File: config.mk
export PLATFORM = asap7
export DESIGN_NAME = multiple_operand_accumulator
export DESIGN_NICKNAME = d
export VERILOG_FILES = /design/src/rtl/multiple_operand_accumulator.sv
export SDC_FILE = /design/constraint.sdc
export NUM_CORES = 1
export LEC_CHECK = 0
export BUFFER_PORTS_ARGS = -buffer_cell BUFx2_ASAP7_75t_R
export CAP_MARGIN = 40
export CORE_UTILIZATION = 40
export CORNER = BC
export DETAILED_ROUTE_END_ITERATION = 6
export GPL_ROUTABILITY_DRIVEN = 0
export SYNTH_ARGS = -nofsm -noshare
export SYNTH_HDL_FRONTEND = slang
export SYNTH_SLANG_ARGS = --single-unit
export TNS_END_PERCENT = 100
File: constraint.sdc
# times in ps, capacitances in fF
create_clock -name clk -period 186 [get_ports clk]
set_input_delay 27.9 -clock clk [delete_from_list [all_inputs] [get_ports clk]]
set_output_delay 27.9 -clock clk [all_outputs]
set_load 5 [all_outputs]
File: src/rtl/multiple_operand_accumulator.sv
// Operand-group accumulator: carry-save running total, one carry-propagate add per group.
// Optional MOA_TRUNC_FLAG_EN adds out_trunc, flagging groups closed at MAX_OPS without in_last.
module multiple_operand_accumulator #(
  parameter int N = 4,
  parameter int MAX_OPS = 16,
  localparam int OUT_W = N + $clog2(MAX_OPS),
  localparam int CW = $clog2(MAX_OPS + 1)
) (
  input  logic             clk,
  input  logic             rst,
  input  logic             in_valid,
  output logic             in_ready,
  input  logic [N-1:0]     in_data,
  input  logic             in_last,
  output logic             out_valid,
  input  logic             out_ready,
  output logic [OUT_W-1:0] out_sum,
  output logic [CW-1:0]    out_count
`ifdef MOA_TRUNC_FLAG_EN
  ,
  output logic             out_trunc
`endif
);

  // Handshake: a beat moves on a rising edge where valid && ready (both sides).
  // out_valid holds, with out_sum/out_count stable, until the edge with out_ready=1.
  typedef enum logic [1:0] {ACCUM, RESOLVE, HOLD} state_t;

  state_t           state;
  logic [OUT_W-1:0] s;
  logic [OUT_W-1:0] c;
  logic [OUT_W-1:0] d_ext;
  logic [OUT_W-1:0] s_next;
  logic [OUT_W-1:0] c_next;
  logic [CW-1:0]    count;
  logic             accept;
  logic             closing;
`ifdef MOA_TRUNC_FLAG_EN
  logic             forced;
`endif

  assign in_ready = (state == ACCUM) && !rst;
  assign accept   = in_valid && in_ready;
  assign d_ext    = {{(OUT_W-N){1'b0}}, in_data};

  // 3:2 compression only; the carry chain is deferred to RESOLVE.
  assign s_next  = s ^ c ^ d_ext;
  assign c_next  = ((s & c) | (s & d_ext) | (c & d_ext)) << 1;
  assign closing = in_last || (count == CW'(MAX_OPS - 1));

  always_ff @(posedge clk) begin
    if (rst) begin
      state     <= ACCUM;
      s         <= '0;
      c         <= '0;
      count     <= '0;
      out_sum   <= '0;
      out_count <= '0;
      out_valid <= 1'b0;
`ifdef MOA_TRUNC_FLAG_EN
      forced    <= 1'b0;
      out_trunc <= 1'b0;
`endif
    end else begin
      case (state)
        ACCUM: begin
          if (accept) begin
            s     <= s_next;
            c     <= c_next;
            count <= count + 1'b1;
            if (closing) begin
              state <= RESOLVE;
`ifdef MOA_TRUNC_FLAG_EN
              forced <= !in_last;
`endif
            end
          end
        end
        RESOLVE: begin
          out_sum   <= s + c;
          out_count <= count;
          out_valid <= 1'b1;
`ifdef MOA_TRUNC_FLAG_EN
          out_trunc <= forced;
`endif
          state     <= HOLD;
        end
        HOLD: begin
          if (out_ready) begin
            out_valid <= 1'b0;
            s         <= '0;
            c         <= '0;
            count     <= '0;
            state     <= ACCUM;
          end
        end
        default: state <= ACCUM;
      endcase
    end
  end

endmodule

File: asap7_excerpts/config.mk
# Excerpt of asap7/config.mk
# The design's config.mk overrides what is set with ?=.
export DONT_USE_CELLS          = *x1p*_ASAP7* *xp*_ASAP7*
export DONT_USE_CELLS          += SDF* ICG*
export MIN_ROUTING_LAYER       ?= M2
export MIN_CLK_ROUTING_LAYER   ?= M4
export MAX_ROUTING_LAYER       ?= M7
File: asap7_excerpts/tech.lef
# Excerpt of asap7/lef/asap7_tech_1x_201209.lef
LAYER M2
  TYPE ROUTING ;
  DIRECTION HORIZONTAL ;
  WIDTH 0.018 ;
  PITCH 0.045 0.036 ;
END M2
LAYER M3
  TYPE ROUTING ;
  DIRECTION VERTICAL ;
  PITCH 0.036 ;
  WIDTH 0.018 ;
END M3
LAYER M4
  TYPE ROUTING ;
  DIRECTION HORIZONTAL ;
  PITCH 0.048 ;
  WIDTH 0.024 ;
END M4
LAYER M5
  TYPE ROUTING ;
  DIRECTION VERTICAL ;
  PITCH 0.048 ;
  WIDTH 0.024 ;
END M5
LAYER M6
  TYPE ROUTING ;
  DIRECTION HORIZONTAL ;
  PITCH 0.064 ;
  WIDTH 0.032 ;
END M6
LAYER M7
  TYPE ROUTING ;
  DIRECTION VERTICAL ;
  PITCH 0.064 ;
  WIDTH 0.032 ;
  TYPE ROUTING ;
  DIRECTION VERTICAL ;
END M7
# Excerpt of asap7/lef/asap7sc7p5t_28_R_1x_220121a.lef
SITE asap7sc7p5t
  CLASS CORE ;
  SIZE 0.054 BY 0.270 ;
END asap7sc7p5t
File: asap7_excerpts/setRC.tcl
# Excerpt of asap7/setRC.tcl
# kohm/um and fF/um, for estimates until the routed wires are extracted.
set_layer_rc -layer M2 -resistance 4.62311E-02 -capacitance 1.84542E-01
set_layer_rc -layer M3 -resistance 3.63251E-02 -capacitance 1.53955E-01
set_layer_rc -layer M4 -resistance 2.03083E-02 -capacitance 1.89434E-01
set_layer_rc -layer M5 -resistance 1.93005E-02 -capacitance 1.71593E-01
set_layer_rc -layer M6 -resistance 1.18619E-02 -capacitance 1.76146E-01
set_layer_rc -layer M7 -resistance 1.25311E-02 -capacitance 1.47030E-01
set_wire_rc -signal -resistance 3.23151E-02 -capacitance 1.73323E-01
set_wire_rc -clock -resistance 5.13971E-02 -capacitance 1.44549E-01
File: asap7_excerpts/cells.lib
/* Parts of the Liberty data used for synthesis and timing (excerpt, values as in the source). It
   holds, for a selection of cell families, the type with the most total area after synthesis of run
   1. It also covers part of the worst setup path after synthesis of run 1. Some of that path's arcs
   have their delay table, with only the index points near the path's slews and loads. Of an arc's
   conditions, only those that set its delay on the path are kept. Further tables are examples, with
   their first few index points only. All files have the units and conditions of the first. Other
   cells, attributes and tables are omitted. */
/* asap7/lib/NLDM/asap7sc7p5t_AO_RVT_FF_nldm_211120.lib.gz */
library (asap7sc7p5t_AO_RVT_FF_nldm_211120) {
  delay_model : table_lookup;
  capacitive_load_unit (1,ff);
  leakage_power_unit : "1pW";
  time_unit : "1ps";
  voltage_unit : "1V";
  input_threshold_pct_fall : 50;
  input_threshold_pct_rise : 50;
  nom_temperature : 0;
  nom_voltage : 0.77;
  output_threshold_pct_fall : 50;
  output_threshold_pct_rise : 50;
  slew_lower_threshold_pct_fall : 10;
  slew_lower_threshold_pct_rise : 10;
  slew_upper_threshold_pct_fall : 90;
  slew_upper_threshold_pct_rise : 90;
  operating_conditions (PVT_0P77V_0C) {
    process : 1;
    temperature : 0;
    voltage : 0.77;
  }
  cell (AO21x1_ASAP7_75t_R) {
    area : 0.08748;
    leakage_power () {
      value : 82.0151;
    }
    pin (Y) {
      direction : output;
      function : "(A1 * A2) + (B)";
    }
    pin (A1) {
      direction : input;
      capacitance : 0.620008;
      rise_capacitance : 0.620008;
      fall_capacitance : 0.611597;
    }
    pin (A2) {
      direction : input;
      capacitance : 0.634173;
      rise_capacitance : 0.634173;
      fall_capacitance : 0.634001;
    }
    pin (B) {
      direction : input;
      capacitance : 0.634463;
      rise_capacitance : 0.626818;
      fall_capacitance : 0.634463;
    }
  }
}
/* asap7/lib/NLDM/asap7sc7p5t_INVBUF_RVT_FF_nldm_220122.lib.gz */
library (asap7sc7p5t_INVBUF_RVT_FF_nldm_211120) {
  cell (INVx1_ASAP7_75t_R) {
    area : 0.04374;
    leakage_power () {
      value : 32.6162;
    }
    pin (Y) {
      direction : output;
      function : "!A";
    }
    pin (A) {
      direction : input;
      capacitance : 0.683716;
      rise_capacitance : 0.683678;
      fall_capacitance : 0.683716;
    }
  }
}
/* asap7/lib/NLDM/asap7sc7p5t_OA_RVT_FF_nldm_211120.lib.gz */
library (asap7sc7p5t_OA_RVT_FF_nldm_211120) {
  lu_table_template (delay_template_7x7_x1) {
    variable_1 : input_net_transition;
    variable_2 : total_output_net_capacitance;
  }
  cell (OA211x2_ASAP7_75t_R) {
    area : 0.11664;
    leakage_power () {
      value : 109.87;
    }
    pin (Y) {
      direction : output;
      function : "(A1 * B * C) + (A2 * B * C)";
    }
    pin (A1) {
      direction : input;
      capacitance : 0.541166;
      rise_capacitance : 0.536639;
      fall_capacitance : 0.541166;
    }
    pin (A2) {
      direction : input;
      capacitance : 0.570419;
      rise_capacitance : 0.570067;
      fall_capacitance : 0.570419;
    }
    pin (B) {
      direction : input;
      capacitance : 0.437017;
      rise_capacitance : 0.437017;
      fall_capacitance : 0.430291;
    }
    pin (C) {
      direction : input;
      capacitance : 0.447261;
      rise_capacitance : 0.447261;
      fall_capacitance : 0.439142;
    }
  }
  cell (OA21x2_ASAP7_75t_R) {
    area : 0.10206;
    pin (Y) {
      direction : output;
      function : "(A1 * B) + (A2 * B)";
      timing () {
        related_pin : "A2";
        timing_sense : positive_unate;
        timing_type : combinational;
        cell_rise (delay_template_7x7_x1) {
          index_1 ("5, 10, 20");
          index_2 ("1.44, 2.88, 5.76");
          values ( \
            "15.2143, 17.7537, 22.1247", \
            "16.5926, 19.1316, 23.4977", \
            "19.3188, 21.8512, 26.2193" \
          );
        }
      }
    }
    pin (A1) {
      direction : input;
      capacitance : 0.618357;
      rise_capacitance : 0.61012;
      fall_capacitance : 0.618357;
    }
    pin (A2) {
      direction : input;
      capacitance : 0.64849;
      rise_capacitance : 0.64849;
      fall_capacitance : 0.648421;
    }
    pin (B) {
      direction : input;
      capacitance : 0.636321;
      rise_capacitance : 0.636321;
      fall_capacitance : 0.629252;
    }
  }
}
/* asap7/lib/NLDM/asap7sc7p5t_SIMPLE_RVT_FF_nldm_211120.lib.gz */
library (asap7sc7p5t_SIMPLE_RVT_FF_nldm_250407) {
  lu_table_template (delay_template_7x7) {
    variable_1 : input_net_transition;
    variable_2 : total_output_net_capacitance;
  }
  cell (MAJx2_ASAP7_75t_R) {
    area : 0.13122;
    pin (Y) {
      direction : output;
      function : "(A * B) + (A * C) + (B * C)";
      timing () {
        related_pin : "C";
        timing_sense : positive_unate;
        timing_type : combinational;
        when : "(A * !B)";
        cell_rise (delay_template_7x7) {
          index_1 ("5, 10, 20, 40, 80, 160");
          index_2 ("1.44, 2.88");
          values ( \
            "17.1537, 19.7419", \
            "18.2485, 20.8352", \
            "20.1717, 22.7621", \
            "23.0946, 25.7364", \
            "27.2113, 29.942", \
            "32.2836, 35.1887" \
          );
        }
      }
    }
    pin (A) {
      direction : input;
      capacitance : 0.660089;
      rise_capacitance : 0.660089;
      fall_capacitance : 0.659783;
    }
    pin (B) {
      direction : input;
      capacitance : 1.2507;
      rise_capacitance : 1.23965;
      fall_capacitance : 1.2507;
    }
    pin (C) {
      direction : input;
      capacitance : 1.07706;
      rise_capacitance : 1.07451;
      fall_capacitance : 1.07706;
    }
  }
  cell (NOR2x1_ASAP7_75t_R) {
    area : 0.08748;
    pin (Y) {
      direction : output;
      function : "(!A * !B)";
      timing () {
        related_pin : "A";
        timing_sense : negative_unate;
        timing_type : combinational;
        cell_fall (delay_template_7x7) {
          index_1 ("10, 20, 40");
          index_2 ("0.72, 1.44, 2.88, 5.76");
          values ( \
            "8.47459, 10.2766, 13.7406, 20.5226", \
            "10.7685, 13.0528, 16.8839, 23.7075", \
            "13.8616, 16.8677, 21.8466, 29.9675" \
          );
        }
      }
    }
    pin (A) {
      direction : input;
      capacitance : 1.08944;
      rise_capacitance : 1.05275;
      fall_capacitance : 1.08944;
    }
    pin (B) {
      direction : input;
      capacitance : 1.10419;
      rise_capacitance : 1.10419;
      fall_capacitance : 1.10223;
    }
  }
  cell (XNOR2x2_ASAP7_75t_R) {
    area : 0.16038;
    cell_leakage_power : 154.365;
    leakage_power () {
      value : 154.365;
    }
    pin (Y) {
      direction : output;
      function : "(A * B) + (!A * !B)";
      timing () {
        related_pin : "A";
        timing_sense : negative_unate;
        timing_type : combinational;
        when : "!B";
        cell_fall (delay_template_7x7) {
          index_1 ("5, 10");
          index_2 ("1.44, 2.88");
          values ( \
            "24.3923, 26.9705", \
            "25.8455, 28.4222" \
          );
        }
      }
    }
    pin (A) {
      direction : input;
      capacitance : 1.08224;
      rise_capacitance : 1.07583;
      fall_capacitance : 1.08224;
    }
    pin (B) {
      direction : input;
      capacitance : 1.01434;
      rise_capacitance : 1.01434;
      fall_capacitance : 0.918217;
    }
  }
}
/* asap7/lib/NLDM/asap7sc7p5t_SEQ_RVT_FF_nldm_220123.lib */
library (asap7sc7p5t_SEQ_RVT_FF_nldm_220123) {
  lu_table_template (delay_template_7x7) {
    variable_1 : input_net_transition;
    variable_2 : total_output_net_capacitance;
  }
  power_lut_template (passive_power_template_7x1) {
    variable_1 : input_transition_time;
  }
  cell (DFFHQNx1_ASAP7_75t_R) {
    area : 0.2916;
    leakage_power () {
      value : 150.698;
    }
    pin (QN) {
      direction : output;
      function : "IQN";
      timing () {
        related_pin : "CLK";
        timing_sense : non_unate;
        timing_type : rising_edge;
        cell_rise (delay_template_7x7) {
          index_1 ("5, 10");
          index_2 ("1.44, 2.88, 5.76");
          values ( \
            "37.0862, 42.5329, 51.6495", \
            "38.6193, 44.0722, 53.2093" \
          );
        }
      }
    }
    pin (CLK) {
      direction : input;
      capacitance : 0.52201;
      rise_capacitance : 0.517449;
      fall_capacitance : 0.52201;
      internal_power () {
        when : "(!D * !QN)";
        fall_power (passive_power_template_7x1) {
          index_1 ("5, 10");
          values ( \
            "0.729938, 0.724046" \
          );
        }
      }
    }
    pin (D) {
      direction : input;
      capacitance : 0.62135;
      rise_capacitance : 0.62135;
      fall_capacitance : 0.619256;
    }
    ff (IQN,IQNN) {
      clocked_on : "CLK";
      next_state : "!D";
    }
  }
}
Cells and area after synthesis of run 1, for the excerpt's cell types
Instances and area
  DFFHQNx1: number 36, area 10.498 um^2
  OA211x2: number 14, area 1.633 um^2
  AO21x1: number 18, area 1.575 um^2
  INVx1: number 31, area 1.356 um^2
  XNOR2x2: number 7, area 1.123 um^2
  MAJx2: number 7, area 0.919 um^2
  OA21x2: number 9, area 0.919 um^2
  NOR2x1: number 5, area 0.437 um^2
  other types (26): number 93, area 10.148 um^2
  all cells: number 220, area 28.606 um^2

Cell delays on the worst setup path before layout of run 1
Ideal clock, no wire load.
Launch
  path type: register to register
  clock arrival at the launching flip-flop: 0.0 ps
Arc by arc
  DFFHQNx1: timing arc CLK->QN, transitions rise->rise, input slew 0.0 ps, fanout 6, load 5.10 fF, arc delay 48.0 ps, output arrival 48.0 ps
  NOR2x1: timing arc A->Y, transitions rise->fall, input slew 38.3 ps, fanout 1, load 1.65 fF, arc delay 17.3 ps, output arrival 65.3 ps
  FAx1: timing arc CI->CON, transitions fall->rise, input slew 19.3 ps, fanout 2, load 2.16 fF, arc delay 25.4 ps, output arrival 90.7 ps
  MAJx2: timing arc C->Y, transitions rise->rise, input slew 41.2 ps, fanout 1, load 1.07 fF, arc delay 22.5 ps, output arrival 113.2 ps
  MAJx2: timing arc C->Y, transitions rise->rise, input slew 8.5 ps, fanout 2, load 1.66 fF, arc delay 18.3 ps, output arrival 131.6 ps
  OA21x2: timing arc A2->Y, transitions rise->rise, input slew 10.2 ps, fanout 1, load 1.08 fF, arc delay 16.0 ps, output arrival 147.6 ps
  XNOR2x2: timing arc A->Y, transitions rise->fall, input slew 7.7 ps, fanout 1, load 1.09 fF, arc delay 24.5 ps, output arrival 172.1 ps
  AOI21x1: timing arc A2->Y, transitions fall->rise, input slew 7.7 ps, fanout 1, load 0.62 fF, arc delay 8.0 ps, output arrival 180.1 ps
End of the path
  arrival time: 180.1 ps
  data required time: 170.9 ps
  slack: -9.2 ps

==> results of run 1 <==
## kinds of logic (layout without fill, tap and decap cells)
| kind of cell | after synthesis | after routing | share of synthesized area |
|---|---|---|---|
| XOR/XNOR | 14 | 14 | 0.0790 |
| AO/OA/AOI/OAI | 64 | 64 | 0.245 |
| flip-flops | 36 | 36 | 0.367 |
| adder cells (fa/ha/maj) | 8 | 8 | 0.0392 |
| buffers and inverters | 50 | 87 | 0.115 |
| AND/OR/NAND/NOR | 48 | 48 | 0.154 |
## cell usage after synthesis, drive strengths merged
library cell  number  share of area
AND2              11          0.034
AND4               3          0.011
AOI211             1         0.0061
OA21               9          0.032
AOI21              8          0.033
NOR2               5          0.015
AO221              1         0.0051
MAJ                7          0.032
AO32               5          0.020
AO21              18          0.055
OR3                7          0.021
AND3               4          0.017
OAI21              4          0.016
FA                 1         0.0071
OAI22              3          0.015
BUF               15          0.056
OA22               1         0.0051
XOR2               6          0.034
XNOR2              8          0.045
OR2                4          0.012
DFFHQN            36           0.37
OR4                3          0.011
NAND2             11          0.034
INV               35          0.060
OA211             14          0.057
## what timing repair did
action,4_1_cts,5_1_grt
setup buffers,0,2
setup endpoints to repair,0,2
hold buffers,1,0
hold endpoints to repair,1,0
resized for setup,0,2
## worst max-delay path: cells and delay by family, from the launching register on
kind	cells	cell delay, ps
xor gates and xnor gates	1	25
and+or+nand+nor	1	13
DFF	1	48
AOI/OAI and AO/OA	2	24
adders and majority gates	3	62
## metrics by stage
| stage | TNS, ps | hold WS, ps | utilization | instance area (µm²) |
|---|---|---|---|---|
| after CTS | 0 | 8.00 | 0.466 | 32.9 |
| after global routing | 0 | 6.66 | 0.469 | 33.1 |
| final | 0 | 8.99 | 0.469 | 33.1 |
| after floorplan | -3.35 | 29.5 | - | 28.7 |
| after detailed placement | 0 | 42.8 | 0.456 | 32.2 |
| after global placement | 0 | 42.5 | 0.456 | 32.2 |
## sequential cells by signal, summed over array words and instances, names as in the netlist
| register | flops |
|---|---|
| state | 2 |
| out_valid | 1 |
| c | 7 |
| count | 5 |
| out_count | 5 |
| out_sum | 8 |
| s | 8 |
## metal layers
metal | up-vias | track usage | wire length [µm]
M7 | - | 0 | 0
M5 | 0 | 0.0222 | 16
M3 | 62 | 0.118 | 245
M4 | 20 | 0.0184 | 29
M6 | 0 | 0 | 0
M2 | 1059 | 0.137 | 225
M1 | 802 | - | -
## power groups by stage
| stage | logic, mW | registers [mW] | clock network [mW] |
|---|---|---|---|
| 6_report | 0.116 | 0.316 | 0.160 |
| 5_1_grt | 0.121 | 0.316 | 0.169 |
| 2_1_floorplan | 0.0940 | 0.326 | 0 |
| 3_5_place_dp | 0.115 | 0.327 | 0 |
| 3_3_place_gp | 0.115 | 0.327 | 0 |
| 4_1_cts | 0.116 | 0.315 | 0.162 |
## worst min-delay path by stage
stage | end | slack (ps)
6_report | c[1]$_SDFFE_PP0P_ | 9
5_1_grt | c[1]$_SDFFE_PP0P_ | 7
4_1_cts | state[1]$_SDFFE_PP0P_ | 8
3_5_place_dp | state[0]$_SDFFE_PP0P_ | 43
3_3_place_gp | state[0]$_SDFFE_PP0P_ | 42
2_1_floorplan | state[0]$_SDFFE_PP0P_ | 29
## layout make-up
type,count,area (µm²)
Sequential cell,36,10.5
Tap cell,62,1.81
Clock buffer,8,0.627
Inverter,35,1.72
Multi-Input combinational cell,134,14.9
Fill cell,371,37.4
Timing Repair Buffer,44,3.53
==> results.txt, run 1 <==
The worst slack at placement is a little over 5 ps. The critical path ends at out_sum[7]$_SDFFE_PP0P_. The worst hold path begins at in_data[0].

Across the run, the number of max-cap violations was 0. The net count after synthesis is 230. The number of different library cells used by synthesis comes to 34. Leaving out fill and tap cells, the most frequent cell in the layout is DFFHQNx1_ASAP7_75t_R.

The critical path's most frequent cell is MAJx2_ASAP7_75t_R. The fmax came out at 5530 MHz. Of the cells placed in the final design, the portion with a size suffix greater than 1 is 0.471. In this run the cell area of the synthesized design comes to 28.6 µm². The first global-routing pass estimated 841 µm of wire. The count of final max-slew check failures is 0. The number of DRC markers in iteration 0 is 41. VDD sags by at most 3.50 mV.

Among all stages on the critical path, the largest delay is contributed by DFFHQNx1_ASAP7_75t_R. Of all nets on the critical path, the largest fanout is 2. The total number of placement rows came out at 31. The detailed-route via count came out at 1943. The clock skew after layout came out at 2.89 ps. The I/O pin total came out at 24. The overall die area is 109 µm². The data required time at the worst endpoint came out at 215 ps. The core outline area is 70.5 µm². The final critical-path share of the clock period came out at 0.972. The number of CTS-inserted buffers is 5.

The yosys synthesis warning count is 1. In this run the worst hold path is classified as in2reg. The via count normalized by instance count came out at between 6 and 7. The power per cell area is 17900 nW/µm². The analysis attributes to net switching a power of 167 µW. The nature of the critical path endpoint is a register. The tree is rooted in a BUFx2_ASAP7_75t_R. The quantity of I/O buffers inserted on ports came out at 23. The growth of design area from synthesis to finish came out at 15.6%. The count of cells in the finished layout, fillers not included, comes to 319. The number of nets with antenna violations after detailed routing came out at 0. The internal power contribution came out at 424 µW. The number of synthesized register bits came out at 36. In this design, the stage delay of the slowest critical-path cell is 48 ps. The mean instance size in the synthesized netlist is 0.130 µm². The switching part of the total power came out at 0.283. In the post-route analysis, the smallest setup slack over all paths is 5.12 ps.

The count of placed standard cells including taps is approximately 310. The instance count of the mapped netlist is 220. The kind of critical path is reg2reg. The run finished with clean final reports. For the worst-skew pair, the clock arrives at the later sink with an insertion delay of 38 ps.

The final net count is 266. The relative slew slack is 0.819. The clock-pin slew on the worst setup and hold paths is 24 ps. The depth of the worst hold-timing path came out at 2. The die extent in y came out at around 10 µm. The data arrival time at the worst-slack endpoint is ~210 ps.

The depth of the worst register-to-register path is 7. The detailed-router iteration count before antenna repair is 2. The overall routed net length is 517 µm. Dividing the detail-routed wire length by the instance count gives between 1.5 and 2 µm.

The deepest clock path buffer count came out at 2. The combinational share of power came out at 0.196. The HPWL after detailed placement is 392 µm.

The reported leakage power came out at 22.2 nW. The count of antenna diodes in the layout is 0. The sequential fraction of design power is 0.534. The transition at the pin with the smallest max-transition slack is 57.8 ps.

The all-layer global routing usage came out at 0.0606. The initial utilization of the core area, before any placement, comes to 0.406. The endpoint identified for the worst register-to-register timing path is out_sum[7]$_SDFFE_PP0P_. Of the synthesized area, sequential elements account for 0.367. The overflow left after global routing is 0.

Traced cell by cell, the critical path runs through NOR2x2 -> FAx1 -> MAJx2 -> MAJx2 -> OA21x2 -> XNOR2x2 -> AOI21x1. The total design power came out at 591 µW. Setup violations remaining at the end of the flow were counted as 0. The number of global-route vias before repair is 1814. The top cell types in the final layout, fill and taps aside, are DFFHQNx1_ASAP7_75t_R, BUFx2_ASAP7_75t_R, INVx1_ASAP7_75t_R, BUFx3_ASAP7_75t_R, AO21x1_ASAP7_75t_R. The shortest period the worst path allows is 181 ps. The critical path starts at s[1]$_SDFFE_PP0P_. The clock share of power came out at 0.270. The DRC violation count after routing is 0. The final hold violation count came out at 0. The pin count of the biggest net entering global routing came out at 18. The launching point of the worst reg2reg path is s[1]$_SDFFE_PP0P_.

Setup repair after global routing left no endpoint under its margin. STA classifies the critical path startpoint as a register. The number of clock sinks is 36. TritonCTS built the clock tree. The worst register-to-register path has a setup slack of between 5 and 6 ps. The die is approximately 10 µm wide.

The number of levels the H-tree was split into came out at 2.
(Power assumes the default switching activity.)
==> run 2, diff against run 1 <==
==> constraint.sdc (replaced) <==
# times in ps, capacitances in fF
create_clock -name clk -period 162 [get_ports clk]
set_input_delay 24.3 -clock clk [delete_from_list [all_inputs] [get_ports clk]]
set_output_delay 24.3 -clock clk [all_outputs]
set_load 5 [all_outputs]
==> run 2 against run 1 <==
  * The flow now finishes with violations (setup timing)
  * Routed wire length rose by 3.1%
  * Register-to-register slack got worse by 22 ps
  * Clock skew rose by 0.51 ps
  * Critical path depth did not move
  * Sequential power rose by 14%
  * Hold slack got worse by 2.6 ps
  * Setup slack got worse by 22 ps
  * Non-clock buffer count rose by 18
  * Critical path type unchanged
  * Critical endpoint unchanged
  * Largest power group unchanged
==> results.txt, run 2 (synthesis results as in run 1) <==
The run finished, with violations left. The final reports fail on setup timing. Setup violations remaining at the end of the flow were counted as 10. The critical path goes through NOR2x2 -> FAx1 -> MAJx2 -> MAJx2 -> OA21x2 -> XNOR2x2 -> AOI21x1.

The clock-pin slew on the worst setup and hold paths came out at 26 ps. Setup repair after global routing could not meet its margin everywhere. The fmax came out at 5590 MHz. The overflow left after global routing is 0. 24 I/O pins were placed. The final critical-path share of the clock period is 1.10. For the pin with the worst max-slew slack, the measured transition is 56.2 ps. The final hold violation count came out at 0. The startpoint of the tightest hold check path is out_ready.

STA classifies the critical path startpoint as a register. The critical path starts at s[1]$_SDFFE_PP0P_. The final worst hold slack came out at ~6.4 ps. TritonCTS built the clock tree. The number of DRC markers in iteration 0 came out at 26.

The top fanout value on the critical path came out at 2. In the global route stage, overall resource usage came out at 0.0630. The most common library cell in the layout ignoring fill and taps is DFFHQNx1_ASAP7_75t_R. The logic depth of the worst setup path including buffers came out at 7. The wire length of the first global-routing pass is around 870 µm. The power per cell area is roughly 20000 nW/µm². The worst-case vdd ir drop is between 6 and 7 mV.

The clock latency of the later-clocked register in the worst-skew pair came out at 39 ps. The routed wire length per instance came out at between 1.5 and 2 µm. In the final layout, the registers with the most flip-flops are out_sum x8, s x8, c x7. The area occupied by multi-input gates came out at around 15 µm². The total number of placement rows is 31.

The library cell used as clock root buffer is BUFx2_ASAP7_75t_R. The number of buffer and inverter instances along the worst setup path came out at 0. The number of levels the H-tree was split into is 2. The critical path in this run is classified as reg2reg. The overall routed net length is 533 µm. The detailed placer's ending HPWL is 399 µm. The via count normalized by instance count came out at 6.03.

In this run the standard cell core region covers 70.5 µm². The number of antenna diodes in the final layout is 0. Of the cells placed in the final design, the portion with a size suffix greater than 1 is 0.514. Among all stages on the critical path, the largest delay is contributed by DFFHQNx1_ASAP7_75t_R. The clock arrives with 3.40 ps of skew. Headroom to the max-slew limit came out at 0.824. The tool flagged a number of max-cap violations equal to 0. The deepest clock path buffer count came out at 2.

The filler cell count in the final layout came out at 386. The number of global-route vias before repair came out at about 2000. The depth of the worst register-to-register path came out at 7. The quantity of I/O buffers inserted on ports is 23. The clock drives 36 sinks. The total design power is between 700 and 800 µW.

The die extent in y came out at 10.5 µm. Counting instances, the worst hold path has a depth of 3. For this run, the post-layout net count is 285. The data required time at the worst endpoint came out at roughly 190 ps.

The number of nets with antenna violations after detailed routing is 0. The detailed-route via count came out at 2039. Entering global routing, the biggest net connects 14 pins. The initial cell density of the core is 0.406. The count of final max-slew check failures came out at 0.

Registers take 10.5 µm². On the critical path the largest part of the delay comes from adder cells. After layout, the minimum clock period comes to 179 ps. In this design, the critical path's most frequently occurring cell is MAJx2_ASAP7_75t_R. The detailed-router iteration count before antenna repair is 2. At the worst endpoint, the arrival time is about 210 ps. The number of CTS-inserted buffers came out at 5. The growth of design area from synthesis to finish is 24.0%. The x dimension of the die came out at 10.5 µm. The DRC violation count after routing is 0.

The library cells used most frequently in the layout, excluding fill and tap cells, are DFFHQNx1_ASAP7_75t_R, BUFx3_ASAP7_75t_R, INVx1_ASAP7_75t_R, BUFx2_ASAP7_75t_R, AO21x1_ASAP7_75t_R. The class of the tightest hold or removal check is in2reg. The delay contributed by the slowest stage of the critical path came out at 48 ps.

In the post-route analysis, the smallest setup slack over all paths is -16.9 ps. The worst register-to-register path begins at s[1]$_SDFFE_PP0P_. In this run the static leakage power is 25.6 nW.

The overall die area is between 100 and 150 µm². STA classifies the critical path endpoint as a register. Prior to clock tree synthesis, the placed netlist has a worst setup slack of -20.2 ps.
run 2: final cells by class:
cell class                 instances  share of cell area
sequential                        36               0.297
inverter                          35              0.0506
multi-input combinational        135               0.424
clock inverter                     1             0.00206
clock buffer                       7              0.0189
timing repair buffer              62               0.157
tap                               62              0.0510
run 2: timing repair:
action                                  in CTS  in global routing
setup buffers                                6                  2
resized for setup                            9                  8
endpoints found under the setup margin      15                 23
hold buffers                                 1                  0
gates cloned                                 1                  0
pin swaps                                    6                 23
endpoints found under the hold margin        1                  0
run 2: through the flow:
stage	setup TNS, ps	cells	instance area (µm²)	utilization
floorplan	-47.4	220	28.8	-
global placement	-70.6	322	33.5	0.475
CTS	-75.5	338	35.3	0.500
detailed placement	-83.1	322	33.5	0.475
finish	-56.0	338	35.5	0.503
global route	-127	338	35.5	0.503
run 2: final timing paths:
| kind | endpoint | slack, ps |
|---|---|---|
| setup reg to reg | out_sum[7]$_SDFFE_PP0P_ | -17 |
| setup / recovery | out_sum[7]$_SDFFE_PP0P_ | -17 |
| hold / removal | state[1]$_SDFFE_PP0P_ | 6 |
| hold reg to reg | count[3]$_SDFFE_PP0P_ | 45 |
run 2: power by group:
part / switching [mW] / total, mW / internal [mW]
combinational: 0.0769 / 0.153 / 0.0758
sequential: 0.00835 / 0.361 / 0.352
clock: 0.118 / 0.212 / 0.0945
run 2: worst reg2reg max path, stage by stage (launching register included):
cell and delay [ps]:
DFFHQNx1_ASAP7_75t_R 48, NOR2x2_ASAP7_75t_R 13, FAx1_ASAP7_75t_R 21, MAJx2_ASAP7_75t_R 23, MAJx2_ASAP7_75t_R 18, OA21x2_ASAP7_75t_R 16
XNOR2x2_ASAP7_75t_R 25, AOI21x1_ASAP7_75t_R 8
run 2: routing by layer:
layer / GRT usage / part of all wire / routed length (µm) / up-vias
M1: - / - / - / 842
M2: 0.137 / 0.41 / 219 / 1115
M3: 0.129 / 0.50 / 266 / 64
M4: 0.0169 / 0.051 / 27 / 18
M5: 0.0229 / 0.036 / 19 / 0
M6: 0 / 0 / 0 / 0
M7: 0 / 0 / 0 / -
